[config.mk]
export PLATFORM = asap7
export DESIGN_NAME = poly_cmd_loader_flat
export DESIGN_NICKNAME = d
export VERILOG_FILES = /design/src/rtl/poly_cmd_loader_pkg.sv /design/src/rtl/poly_cmd_loader_if.sv /design/src/rtl/poly_cmd_loader_deser.sv /design/src/rtl/poly_cmd_loader.sv /design/src/flat_wrapper.sv
export SDC_FILE = /design/constraint.sdc
export NUM_CORES = 1
export LEC_CHECK = 0
export BUFFER_PORTS_ARGS = -buffer_cell BUFx2_ASAP7_75t_R
export CAP_MARGIN = 25
export CORE_MARGIN = 1
export CORE_UTILIZATION = 30
export CORNER = TC
export DETAILED_ROUTE_END_ITERATION = 6
export PLACE_DENSITY = 0.6
export SLEW_MARGIN = 20
export SYNTH_ARGS = -nofsm -noshare
export SYNTH_HDL_FRONTEND = slang
export SYNTH_SLANG_ARGS = --single-unit
[constraint.sdc]
# times in ps, capacitances in fF
create_clock -name clk -period 280 [get_ports clk]
set_clock_uncertainty 20 [all_clocks]
set_input_delay 70 -clock clk [delete_from_list [all_inputs] [get_ports clk]]
set_output_delay 70 -clock clk [all_outputs]
set_load 2 [all_outputs]
[src/rtl/poly_cmd_loader_pkg.sv]
// Shared constants, opcodes, FSM states and the polygon record layout
// for the polygon command loader.
package poly_cmd_loader_pkg;

  localparam int N_POLY      = 6;
  localparam int WPX         = 10;
  localparam int WPY         = 9;
  localparam int WCOLOR      = 6;
  localparam int WPOLY_BYTES = 8;

  // Slot numbers at or above this value have no storage behind them.
  localparam logic [2:0] SLOT_LIMIT = 3'(N_POLY);

  typedef enum logic [1:0] {
    OP_WPOLY = 2'b00,
    OP_SETEN = 2'b01,
    OP_SETBG = 2'b10,
    OP_NOP   = 2'b11
  } op_e;

  typedef enum logic [1:0] {
    ST_IDLE,
    ST_PAYLOAD,
    ST_APPLY
  } deser_state_e;

  // Low 63 bits of the WRITE_POLY word; the pad bit (63) is never stored.
  typedef struct packed {
    logic [WCOLOR-1:0] color;
    logic [WPY-1:0]    v2_y;
    logic [WPX-1:0]    v2_x;
    logic [WPY-1:0]    v1_y;
    logic [WPX-1:0]    v1_x;
    logic [WPY-1:0]    v0_y;
    logic [WPX-1:0]    v0_x;
  } poly_t;

  function automatic logic [3:0] payload_len(input op_e op);
    return (op == OP_WPOLY) ? 4'(WPOLY_BYTES) : 4'd1;
  endfunction

endpackage

[src/rtl/poly_cmd_loader_if.sv]
// Byte-stream command port: valid/ready handshake, one byte per beat.
interface poly_cmd_loader_if;
  logic [7:0] in_data;
  logic       in_valid;
  logic       in_ready;

  modport master (output in_data, output in_valid, input in_ready);
  modport slave  (input in_data, input in_valid, output in_ready);
endinterface

[src/rtl/poly_cmd_loader_deser.sv]
// Header decode and payload deserialiser. Collects a command's payload
// bytes MSB first and raises a one-cycle apply strobe with op/slot/word.
//
// state      | meaning
// ST_IDLE    | waiting for a header byte
// ST_PAYLOAD | shifting payload bytes into the accumulator
// ST_APPLY   | accumulator complete; apply strobe high, input stalled
module poly_cmd_loader_deser
  import poly_cmd_loader_pkg::*;
(
  input  logic                      clk,
  input  logic                      rst_n,
  poly_cmd_loader_if.slave          cmd,
  output logic                      o_apply,
  output op_e                       o_op,
  output logic [2:0]                o_slot,
  output logic [62:0]               o_word
);

  deser_state_e r_state;
  deser_state_e w_state_nxt;
  logic         r_rdy_en;
  logic [3:0]   r_cnt;
  logic [62:0]  r_acc;
  op_e          r_op;
  logic [2:0]   r_slot;
  logic         w_accept;
  op_e          w_hdr_op;

  // r_rdy_en keeps in_ready low until the first clock after reset release.
  assign cmd.in_ready = r_rdy_en & (r_state != ST_APPLY);
  assign w_accept     = cmd.in_valid & cmd.in_ready;
  assign w_hdr_op     = op_e'(cmd.in_data[7:6]);

  // State register.
  always_ff @(posedge clk or negedge rst_n) begin
    if (!rst_n) r_state <= ST_IDLE;
    else        r_state <= w_state_nxt;
  end

  // Next-state decode.
  always_comb begin
    w_state_nxt = r_state;
    case (r_state)
      ST_IDLE:    if (w_accept && (w_hdr_op != OP_NOP)) w_state_nxt = ST_PAYLOAD;
      ST_PAYLOAD: if (w_accept && (r_cnt == 4'd1))      w_state_nxt = ST_APPLY;
      ST_APPLY:   w_state_nxt = ST_IDLE;
      default:    w_state_nxt = ST_IDLE;
    endcase
  end

  // Header capture, byte down-counter and accumulator. Only the low 63
  // bits are kept, so the WRITE_POLY pad bit falls off the top.
  always_ff @(posedge clk or negedge rst_n) begin
    if (!rst_n) begin
      r_rdy_en <= 1'b0;
      r_cnt    <= '0;
      r_acc    <= '0;
      r_op     <= OP_WPOLY;
      r_slot   <= '0;
    end else begin
      r_rdy_en <= 1'b1;
      if ((r_state == ST_IDLE) && w_accept) begin
        r_op   <= w_hdr_op;
        r_slot <= cmd.in_data[2:0];
        r_cnt  <= payload_len(w_hdr_op);
        r_acc  <= '0;
      end else if ((r_state == ST_PAYLOAD) && w_accept) begin
        r_acc <= {r_acc[54:0], cmd.in_data};
        r_cnt <= r_cnt - 4'd1;
      end
    end
  end

  assign o_apply = (r_state == ST_APPLY);
  assign o_op    = r_op;
  assign o_slot  = r_slot;
  assign o_word  = r_acc;

endmodule

[src/rtl/poly_cmd_loader.sv]
// Polygon command loader: shadow register file written by host commands,
// copied wholesale to the active set on frame_start so the pixel core
// never sees a half-updated frame.
module poly_cmd_loader
  import poly_cmd_loader_pkg::*;
(
  input  logic                       clk,
  input  logic                       rst_n,
  poly_cmd_loader_if.slave           cmd,
  input  logic                       frame_start,
  output logic [N_POLY-1:0]          cmp_en,
  output logic [WCOLOR-1:0]          background_color,
  output logic [WCOLOR*N_POLY-1:0]   poly_color,
  output logic [WPX*N_POLY-1:0]      v0_x,
  output logic [WPX*N_POLY-1:0]      v1_x,
  output logic [WPX*N_POLY-1:0]      v2_x,
  output logic [WPY*N_POLY-1:0]      v0_y,
  output logic [WPY*N_POLY-1:0]      v1_y,
  output logic [WPY*N_POLY-1:0]      v2_y,
  output logic                       committed,
  output logic                       cmd_err
);

  logic              w_apply;
  op_e               w_op;
  logic [2:0]        w_slot;
  logic [62:0]       w_word;
  logic              w_slot_ok;

  poly_t             r_sh_poly  [N_POLY];
  poly_t             r_act_poly [N_POLY];
  logic [N_POLY-1:0] r_sh_en, r_act_en;
  logic [WCOLOR-1:0] r_sh_bg, r_act_bg;
  logic              r_committed;

  poly_cmd_loader_deser u_deser (
    .clk     (clk),
    .rst_n   (rst_n),
    .cmd     (cmd),
    .o_apply (w_apply),
    .o_op    (w_op),
    .o_slot  (w_slot),
    .o_word  (w_word)
  );

  assign w_slot_ok = (w_slot < SLOT_LIMIT);
  assign cmd_err   = w_apply & (w_op == OP_WPOLY) & ~w_slot_ok;

  // Shadow writes from the apply strobe; out-of-range slots are dropped.
  always_ff @(posedge clk or negedge rst_n) begin
    if (!rst_n) begin
      for (int i = 0; i < N_POLY; i++) r_sh_poly[i] <= '0;
      r_sh_en <= '0;
      r_sh_bg <= '0;
    end else if (w_apply) begin
      case (w_op)
        OP_WPOLY: if (w_slot_ok) r_sh_poly[w_slot] <= poly_t'(w_word);
        OP_SETEN: r_sh_en <= w_word[N_POLY-1:0];
        OP_SETBG: r_sh_bg <= w_word[WCOLOR-1:0];
        default:  ;
      endcase
    end
  end

  // Commit: active takes the pre-write shadow when frame_start and an
  // apply coincide, because both sample the shadow before this edge.
  always_ff @(posedge clk or negedge rst_n) begin
    if (!rst_n) begin
      for (int i = 0; i < N_POLY; i++) r_act_poly[i] <= '0;
      r_act_en    <= '0;
      r_act_bg    <= '0;
      r_committed <= 1'b0;
    end else begin
      r_committed <= frame_start;
      if (frame_start) begin
        for (int i = 0; i < N_POLY; i++) r_act_poly[i] <= r_sh_poly[i];
        r_act_en <= r_sh_en;
        r_act_bg <= r_sh_bg;
      end
    end
  end

  assign committed        = r_committed;
  assign cmp_en           = r_act_en;
  assign background_color = r_act_bg;

  for (genvar i = 0; i < N_POLY; i++) begin : g_pack
    assign poly_color[i*WCOLOR +: WCOLOR] = r_act_poly[i].color;
    assign v0_x[i*WPX +: WPX]             = r_act_poly[i].v0_x;
    assign v1_x[i*WPX +: WPX]             = r_act_poly[i].v1_x;
    assign v2_x[i*WPX +: WPX]             = r_act_poly[i].v2_x;
    assign v0_y[i*WPY +: WPY]             = r_act_poly[i].v0_y;
    assign v1_y[i*WPY +: WPY]             = r_act_poly[i].v1_y;
    assign v2_y[i*WPY +: WPY]             = r_act_poly[i].v2_y;
  end

endmodule

[src/flat_wrapper.sv]
// flat-port wrapper written by rule: the top's interface ports become plain ports
module poly_cmd_loader_flat import poly_cmd_loader_pkg::*;
  (clk, rst_n, frame_start, cmp_en, background_color, poly_color, v0_x, v1_x, v2_x, v0_y, v1_y, v2_y, committed, cmd_err, cmd_in_data, cmd_in_valid, cmd_in_ready);
  poly_cmd_loader_if cmd_i ();
  input  logic clk;
  input  logic rst_n;
  input  logic frame_start;
  output logic [N_POLY-1:0] cmp_en;
  output logic [WCOLOR-1:0] background_color;
  output logic [WCOLOR*N_POLY-1:0] poly_color;
  output logic [WPX*N_POLY-1:0] v0_x;
  output logic [WPX*N_POLY-1:0] v1_x;
  output logic [WPX*N_POLY-1:0] v2_x;
  output logic [WPY*N_POLY-1:0] v0_y;
  output logic [WPY*N_POLY-1:0] v1_y;
  output logic [WPY*N_POLY-1:0] v2_y;
  output logic committed;
  output logic cmd_err;
  input wire logic [$bits(cmd_i.in_data)-1:0] cmd_in_data;
  input wire logic [$bits(cmd_i.in_valid)-1:0] cmd_in_valid;
  output wire logic [$bits(cmd_i.in_ready)-1:0] cmd_in_ready;
  assign cmd_i.in_data = cmd_in_data;
  assign cmd_i.in_valid = cmd_in_valid;
  assign cmd_in_ready = cmd_i.in_ready;
  poly_cmd_loader u_core (.clk(clk), .rst_n(rst_n), .cmd(cmd_i), .frame_start(frame_start), .cmp_en(cmp_en), .background_color(background_color), .poly_color(poly_color), .v0_x(v0_x), .v1_x(v1_x), .v2_x(v2_x), .v0_y(v0_y), .v1_y(v1_y), .v2_y(v2_y), .committed(committed), .cmd_err(cmd_err));
endmodule
# [Word-level counts from Yosys, hierarchy flattened]
# Cells that the tools add are included.
[word_totals] out_inout_bits=393 in_bits=12 wordCells=138 regBits=856
[classes] mux=11 eq_ne=9 add_sub_neg=1 reduce_logical=13 magnitude_cmp=3 n_bitwise=6
[op_table] op="378-bit bitwise mux" n=1
[op_table] op="63-bit demux with 3-bit select" n=1
[op_table] op="63-bit 2-to-1 mux" n=3
[op_table] op="4-bit 2-to-1 mux" n=3
[op_table] op="2-bit != test (second input constant)" n=4
[op_table] op="2-bit logical NOT" n=3
[op_table] op="2-bit AND reduction" n=3
[op_table] op="1-bit logical AND" n=5
[op_table] op="1-bit AND" n=4
[op_table] op="2-bit by 1-bit equality test with 1-bit output (second input constant)" n=2
[op_table] op="2-bit equality test (second input constant)" n=2
[op_table] op="4-bit by 1-bit equality test with 1-bit output (second input constant)" n=1
[op_table] op="4-bit >= comparator (second input constant)" n=1
[op_table] op="4-bit by 1-bit less-than comparator with 1-bit output (second input constant)" n=1
[op_table] op="2-bit 2-to-1 mux" n=2
[op_table] op="3-bit NOT with 4-bit output" n=1
[op_table] op="2-bit case mux with 2 select lines" n=1
[op_table] op="4-bit by 1-bit subtractor with 4-bit output (second input constant)" n=1
[op_table] op="3-bit less-than comparator (second input constant)" n=1
[op_table] op="3-bit AND reduction" n=1
[op_table] op="2-bit nonzero test" n=1
[op_table] op="1-bit NOT" n=1

# [Longest topological paths before layout]
# Gate-level depths: netlist of the first run.
[depth] ltp_word=6 ltp_mapped=7 ltp_nobuf=4

# [Modules after synthesis]
# From an unflattened synthesis of the first run, not the netlist that was laid out.
[hier_totals] hier_cells=3403 hier_area_um2=533.438
[by_module_without_submodules] module="poly_cmd_loader" instances=1 cells_each=3066 seq_area_each_um2=296.061 area_per_inst_um2=482.890
[by_module_without_submodules] module="poly_cmd_loader_deser" instances=1 cells_each=337 seq_area_each_um2=28.431 area_per_inst_um2=50.549

# [Worst setup path before layout of the first run]
# No wires, ideal clock.
[synth_timing] path_type="flip-flop to flip-flop" from="reg u_core.u_deser.r_op[0], in the netlist u_core.u_deser.o_op[0]" to="reg u_core.r_sh_poly[189] in the netlist's numbering" arrival_time_ps=240.3 required_ps=236.0 path_stages_with_launch=7 path_slack_ps=-4.3 setup_time_ps=24.0 path_buffers=2 synth_period_minus_slack_ps=284.3 path_cell_list="DFFASRHQNx1 -> AND2x2 -> AND4x1 -> BUFx6f -> NAND2x2 -> BUFx12f -> AOI21x1"
[synth_between] elab_chain_len=2
[synth_lines] element="from (decl)" line_no="poly_cmd_loader_deser.sv:25" source="op_e r_op;"
[synth_lines] element="from (signal assigned)" line_no="poly_cmd_loader_deser.sv:64" source="r_op <= w_hdr_op;"
[synth_lines] element="2-bit logical NOT" line_no="poly_cmd_loader.sv:56" source="case (w_op)"
[synth_lines] element="3-bit AND reduction (no line)"
[synth_lines] element="to (signal, indexed assignment)" line_no="poly_cmd_loader.sv:57" source="OP_WPOLY: if (w_slot_ok) r_sh_poly[w_slot] <= poly_t'(w_word);"
[synth_lines] element="to (decl)" line_no="poly_cmd_loader.sv:30" source="poly_t r_sh_poly [N_POLY];"
# No other way between the ends.
# A chain may end at the register's enable or synchronous reset.

# [Final worst setup path of the first run]
[layout_timing] from="reg u_core.u_deser.r_op[1], in the netlist u_core.u_deser.o_op[1]" to="out cmd_err"
[layout_between] elab_chain_len=3
[layout_lines] element="2-bit logical NOT" line_no="poly_cmd_loader.sv:47" source="assign cmd_err = w_apply & (w_op == OP_WPOLY) & ~w_slot_ok;"
[layout_lines] element="1-bit AND (2 in a row)" line_no="poly_cmd_loader.sv:47"
[layout_lines] element="to (decl)" line_no="flat_wrapper.sv:18" source="output logic cmd_err;"
# No other way between the ends.

==> results_dict.tcl, run 1 <==
set metrics [dict create \
    place_ws_ps -19.9 \
    p_leak_uw 0.530 \
    ant_nets 0 \
    syn-cell-area_um2 539 \
    die_y_um 44.4 \
    totalWireLength_um 14700 \
    reg2reg_from "u_core.u_deser.r_state[0]" \
    m2_usage 0.216 \
    first_pass_iters 4 \
    cts_num_sinks 856 \
    synth-seq-area-share 0.602 \
    layout_commonest_cell "TIEHIx1" \
    multi_input_area_um2 174 \
    hold_violations 0 \
    numCtsBuffers 48 \
    slew_viol_final 0 \
    via_per_inst 7.04 \
    finalNonFillerCells 5234 \
    nFillCells 8158 \
    worstPathArrival_ps 287 \
    hp-class "input pin to async pin" \
    final_cell_mix "857 x TIEHIx1, 856 x DFFASRHQNx1, 618 x BUFx3" \
    dp_cells 4853 \
    powerDensity_mw_per_mm2 11000 \
    path_clk_slew_ps 24 \
    synthCells 3286 \
    status "finished with violations" \
    busiest_layer "M2" \
    cts_root_buf "BUFx8" \
    synth_top_cells_by_area "DFFASRHQNx1 60%, OA21x2 10%, AOI21x1 8.2%" \
    yosys.area.top_type "DFFASRHQNx1" \
    max_cap_violations 0 \
    regArea_um2 324 \
    drc_errors 0 \
    setup_viol 828 \
    fin_crit_ps 377 \
    cp-start-kind "register" \
    row_count 156 \
    die_w_um 44.4 \
    grt_util_m3 0.169 \
    worstSetupEndpointType "primary output" \
    yosys_warnings 1 \
    overflow 0 \
    worstMarginPinSlew_ps 212 \
    synth_seq_cells 856 \
    start_util 0.302 \
    grt_pass1_wl_um 20500 \
    grt_max_degree 92 \
    cts_tree "done" \
    antenna_cells 0 \
    grt_use_m4 0.0180 \
    drive_above_1_share 0.362 \
    max_freq_mhz 2650 \
    avgSynthCellArea_um2 0.164 \
    die_area_mm2 0.00197 \
    syn_to_final_growth_pct 27.1 \
    violations "setup timing" \
    grt_usage 0.0848 \
    vdd_drop_max_v 0.00666 \
    htreeDepth 2 \
    synth_cell_type_count 29 \
    vias 36825 \
    grt_pass1_vias 31773 \
    setup_tns_ps -17851 \
    synth_top_area_share 0.602 \
    worstSetupPathType "register to primary output" \
    clockBufferDepth 3 \
    finalCritPeriodShare 1.35 \
    startpoint "u_core.u_deser.o_op[1]" \
    wl_per_cell_um 2.81 \
    nets 4820 \
    r2r_cells 10 \
    setup_slack_ps -96.8 \
    drt_iter0_drc 864 \
    insertion_delay_ps 107 \
    place_hpwl_um 9820 \
    holdWs_ps 11.2 \
    cp_max_fo 2 \
    rsz0062_at_grt "yes" \
    io_pins 405 \
    core_area_mm2 0.00178 \
    slew-limit-headroom 0.336 \
    port_buffers 404 \
    cp.required_ps 190 \
    place_congestion 0.558 \
]
-- cells by family (layout without fill, tap and decap cells) --
group           after synthesis  after routing  share of synthesized area
other cells                   1            857                  0.0000812
buf+inv                     688           1387                     0.0760
simple gates                755            757                      0.123
compound gates              985            985                      0.198
flops                       856            856                      0.602
xor+xnor                      1              1                   0.000298
-- registers in the layout (all words and copies together) (netlist names) --
name,cells
u_core.v1_x,60
u_core.r_sh_en,6
u_core.v0_y,54
u_core.v2_x,60
u_core.u_deser.o_word,63
u_core.u_deser.o_slot,3
u_core.v0_x,60
u_core.u_deser.r_cnt,4
u_core.v1_y,54
u_core.u_deser.r_rdy_en,1
u_core.background_color,6
u_core.v2_y,54
u_core.cmp_en,6
u_core.u_deser.r_state,2
u_core.poly_color,36
u_core.r_sh_poly,378
u_core.u_deser.o_op,2
u_core.r_sh_bg,6
u_core.committed,1
-- area by class of cell --
type	instances	area share
clock buffers	67	0.0257
clock inverters	18	0.00419
repair buffers	892	0.142
flip-flops and latches	856	0.474
multi-input cells	1743	0.254
tie cells	857	0.0547
well taps	391	0.0166
inverters	410	0.0284
-- report_power, final --
group	switching, uW	total (uW)	internal (uW)
registers	435	3180	2740
clock network	1330	2690	1350
logic	965	1670	709
-- what timing repair did --
action,CTS,global route
resized for setup,576,165
setup buffers,203,36
hold endpoints to repair,251,0
hold buffers,24,0
cloned,8,28
pin swaps,4,22
endpoints found under the setup margin,744,830
-- cells in the mapped netlist --
master,n
DFFASRHQNx1,856
OA21x2,531
NAND2x1,410
INVx1,409
AOI21x1,378
BUFx2,242
AND3x1,141
AND2x2,131
OR3x1,58
OAI21x1,57
BUFx3,22
AO21x1,15
BUFx12f,12
AND4x1,3
OR4x1,3
AND5x1,2
BUFx6f,2
NAND2x2,2
NOR2x2,2
AO22x1,1
AO32x1,1
AOI22x1,1
INVx2,1
NOR2x1,1
OA211x2,1
OR2x2,1
OR5x1,1
TIEHIx1,1
XNOR2x2,1
-- final timing paths --
path / to / slack [ps]
min in group clk: u_core.u_deser.o_word[3] / 12
setup reg to reg: u_core.r_sh_poly[199] / -57
hold / removal: u_core.v1_x[57] / 11
setup / recovery: cmd_err / -97
hold reg to reg: u_core.poly_color[22] / 38
max in group asynchronous: u_core.u_deser.o_slot[2] / 90
-- through the flow --
step / area (um^2) / util / power (uW)
final: 685 / 0.384 / 7540
after global routing: 685 / 0.384 / 7780
after CTS: 671 / 0.376 / 7540
after detailed placement: 619 / 0.347 / 4700
after global placement: 619 / 0.347 / 4690
after floorplan: 576 / - / 4110
-- metal layers --
layer  wire, um  part of all wire  vias up
M5          345             0.023        0
M6            0                 0        0
M3         7120              0.48     2235
M7            0                 0        -
M2         5860              0.40    21676
M1            -                 -    12601
M4         1370             0.093      313
-- worst max-delay path, stage by stage, from the launching register on --
cell	delay (ps)
DFFASRHQNx1	61
INVx1	15
BUFx3	20
OR5x1	51
INVx2	16
BUFx6f	19
Note: power is estimated with default switching activity, not from simulation.
==> run 2: changes to the inputs <==
--- a/config.mk
+++ b/config.mk
@@ -12,7 +12,8 @@
 export CORNER = TC
 export DETAILED_ROUTE_END_ITERATION = 6
 export PLACE_DENSITY = 0.6
-export SLEW_MARGIN = 20
+export SETUP_SLACK_MARGIN = 30.0
+export SLEW_MARGIN = 25
 export SYNTH_ARGS = -nofsm -noshare
 export SYNTH_HDL_FRONTEND = slang
 export SYNTH_SLANG_ARGS = --single-unit
==> run 2 against run 1 <==
The run still ends with setup timing unresolved. Combinational power increased by 4%. Die area stayed put. Total power increased by 2.6%. Via count increased by 1.0%. Critical path depth is the same. Non-clock buffer count increased by 106. Routed wire length is 3.4% higher. Clock power increased by 4%. Register-to-register slack improved by 9 ps. Design area grew 3.3%. Sequential power about the same. Largest cell class unchanged.
==> results_dict.tcl, run 2 (synthesis gave the netlist of run 1 again) <==
set metrics [dict create \
    clockBufferDepth 3 \
    grt_max_degree 100 \
    totalWireLength_um 15200 \
    port_buffers 404 \
    vias 37201 \
    rsz0062_at_grt "yes" \
    critPathMaxStageDelay_ps 61 \
    layout_commonest_cell "TIEHIx1" \
    path_buf_inv 4 \
    drive_above_1_share 0.374 \
    r2r_cells 10 \
    insertion_delay_ps 111 \
    crit_slowest_cell "DFFASRHQNx1" \
    multi_input_area_um2 175 \
    p_leak_uw 0.592 \
    wl_per_cell_um 2.85 \
    finalCritPeriodShare 1.35 \
    holdWs_ps 20.3 \
    finalPower_uw 7730 \
    crit_path_cell_trace "INVx1, BUFx3, OR5x1, INVx2, BUFx6f" \
    place_ws_ps -35.5 \
    r2r_end "u_core.r_sh_poly[357]" \
    die_y_um 44.4 \
    startpoint "u_core.u_deser.o_op[1]" \
    cts_root_buf "BUFx8" \
    via_per_inst 6.96 \
    drc_errors 0 \
    nets 4925 \
    setup_viol 827 \
    cts_num_sinks 856 \
    critPathCapture "cmd_err" \
    place_hpwl_um 9940 \
    grt_pass1_wl_um 20900 \
    first_pass_iters 4 \
    grt_pass1_vias 31204 \
    worstMarginPinSlew_ps 223 \
    htreeDepth 2 \
    cp.required_ps 190 \
    violations "setup timing" \
    worstSetupEndpointType "primary output" \
    slew-limit-headroom 0.303 \
    largest_reg_flops 378 \
    setup_slack_ps -97.7 \
    row_count 156 \
    overflow 0 \
    worstSetupPathDepth 5 \
    io_pins 405 \
    cts_tree "done" \
    fin_util 0.397 \
    ant_nets 0 \
    reg2reg_from "u_core.u_deser.r_state[0]" \
    syn_to_final_growth_pct 31.3 \
    core_area_mm2 0.00178 \
    max_cap_violations 0 \
    grt_usage 0.0872 \
    fin_crit_ps 378 \
    hold_violations 0 \
    powerDensity_mw_per_mm2 10900 \
    slew_viol_final 0 \
    place_congestion 0.552 \
    hp-class "input pin to async pin" \
    cp_max_fo 2 \
    final_area_um2 708 \
    drt_iter0_drc 758 \
    max_freq_mhz 2650 \
    path_clk_slew_ps 17 \
    nFillCells 8189 \
    largest_register "u_core.r_sh_poly" \
    critPathTopFamily "buffers and inverters" \
    cp-start-kind "register" \
    regArea_um2 324 \
    die_area_mm2 0.00197 \
    numCtsBuffers 49 \
    rrSetupSlack_ps -48 \
    antenna_cells 0 \
    die_w_um 44.4 \
    start_util 0.302 \
    final_cell_mix "857 x TIEHIx1, 856 x DFFASRHQNx1, 631 x BUFx3" \
    status "finished with violations" \
    vdd_drop_max_v 0.00682 \
    worstSetupPathType "register to primary output" \
    place_area_um2 620 \
    worstPathArrival_ps 288 \
]
[run 2: changes by cell type in the layout (fill, tap and decap cells not counted), sizes merged]
cell     delta
BUF       +118
CKINVDC     -3
NAND2       -2
INV         -5
[run 2: layer usage]
metal	routed length, um	vias to the layer above	global-route usage	part of all wire
M7	0	-	0	0
M6	0	0	0	0
M5	362	0	0.0135	0.024
M4	1460	327	0.0203	0.096
M3	7370	2403	0.174	0.48
M2	6010	21659	0.220	0.40
M1	-	12812	-	-
[run 2: power by group]
| part | total, uW | switching [uW] | internal (uW) |
|---|---|---|---|
| combinational | 1740 | 977 | 764 |
| sequential | 3180 | 436 | 2740 |
| clock | 2810 | 1330 | 1490 |
[run 2: layout make-up]
type,count,share of cell area
Tap cell,391,0.0161
Inverter,410,0.0273
Clock buffer,79,0.0280
Timing Repair Buffer,998,0.168
Clock inverter,10,0.00229
Tie cell,857,0.0530
Multi-Input combinational cell,1741,0.247
Sequential cell,856,0.459
[run 2: what timing repair did]
item                                    4_1_cts  5_1_grt
pin swaps                                    20       51
hold buffers                                 29        0
cloned                                       37       23
hold endpoints to repair                     73        0
setup buffers                                72      222
endpoints found under the setup margin      853      855
resized for setup                           373      511
[run 2: worst min-delay path by stage]
stage / start / end / slack, ps / depth (start not counted)
after CTS: cmd_in_data[7] / u_core.u_deser.o_op[1] / 9 / 5
final: rst_n / u_core.v0_y[50] / 20 / 4
after global routing: rst_n / u_core.v0_y[49] / 14 / 4
after global placement: u_core.r_sh_poly[74] / u_core.r_sh_poly[74] / 40 / 1
after floorplan: rst_n / u_core.background_color[0] / 29 / 0
after detailed placement: u_core.r_sh_poly[289] / u_core.r_sh_poly[289] / 40 / 1
[run 2: worst reg2reg max path: stages (launching register included)]
cell and delay [ps]:
DFFASRHQNx1 62, BUFx3 25, BUFx6f 17, AND2x4 19, AND4x1 35, BUFx6f 25, NAND2x2 20, BUFx6f 29
BUFx6f 20, BUFx12f 20, AOI21x1 14
[run 2: through the flow]
stage               setup TNS (ps)  std cells
global placement             -9327       4869
detailed placement          -10093       4869
floorplan                        0       4142
CTS                         -23200       5096
global route                -29241       5342
finish                      -19118       5342
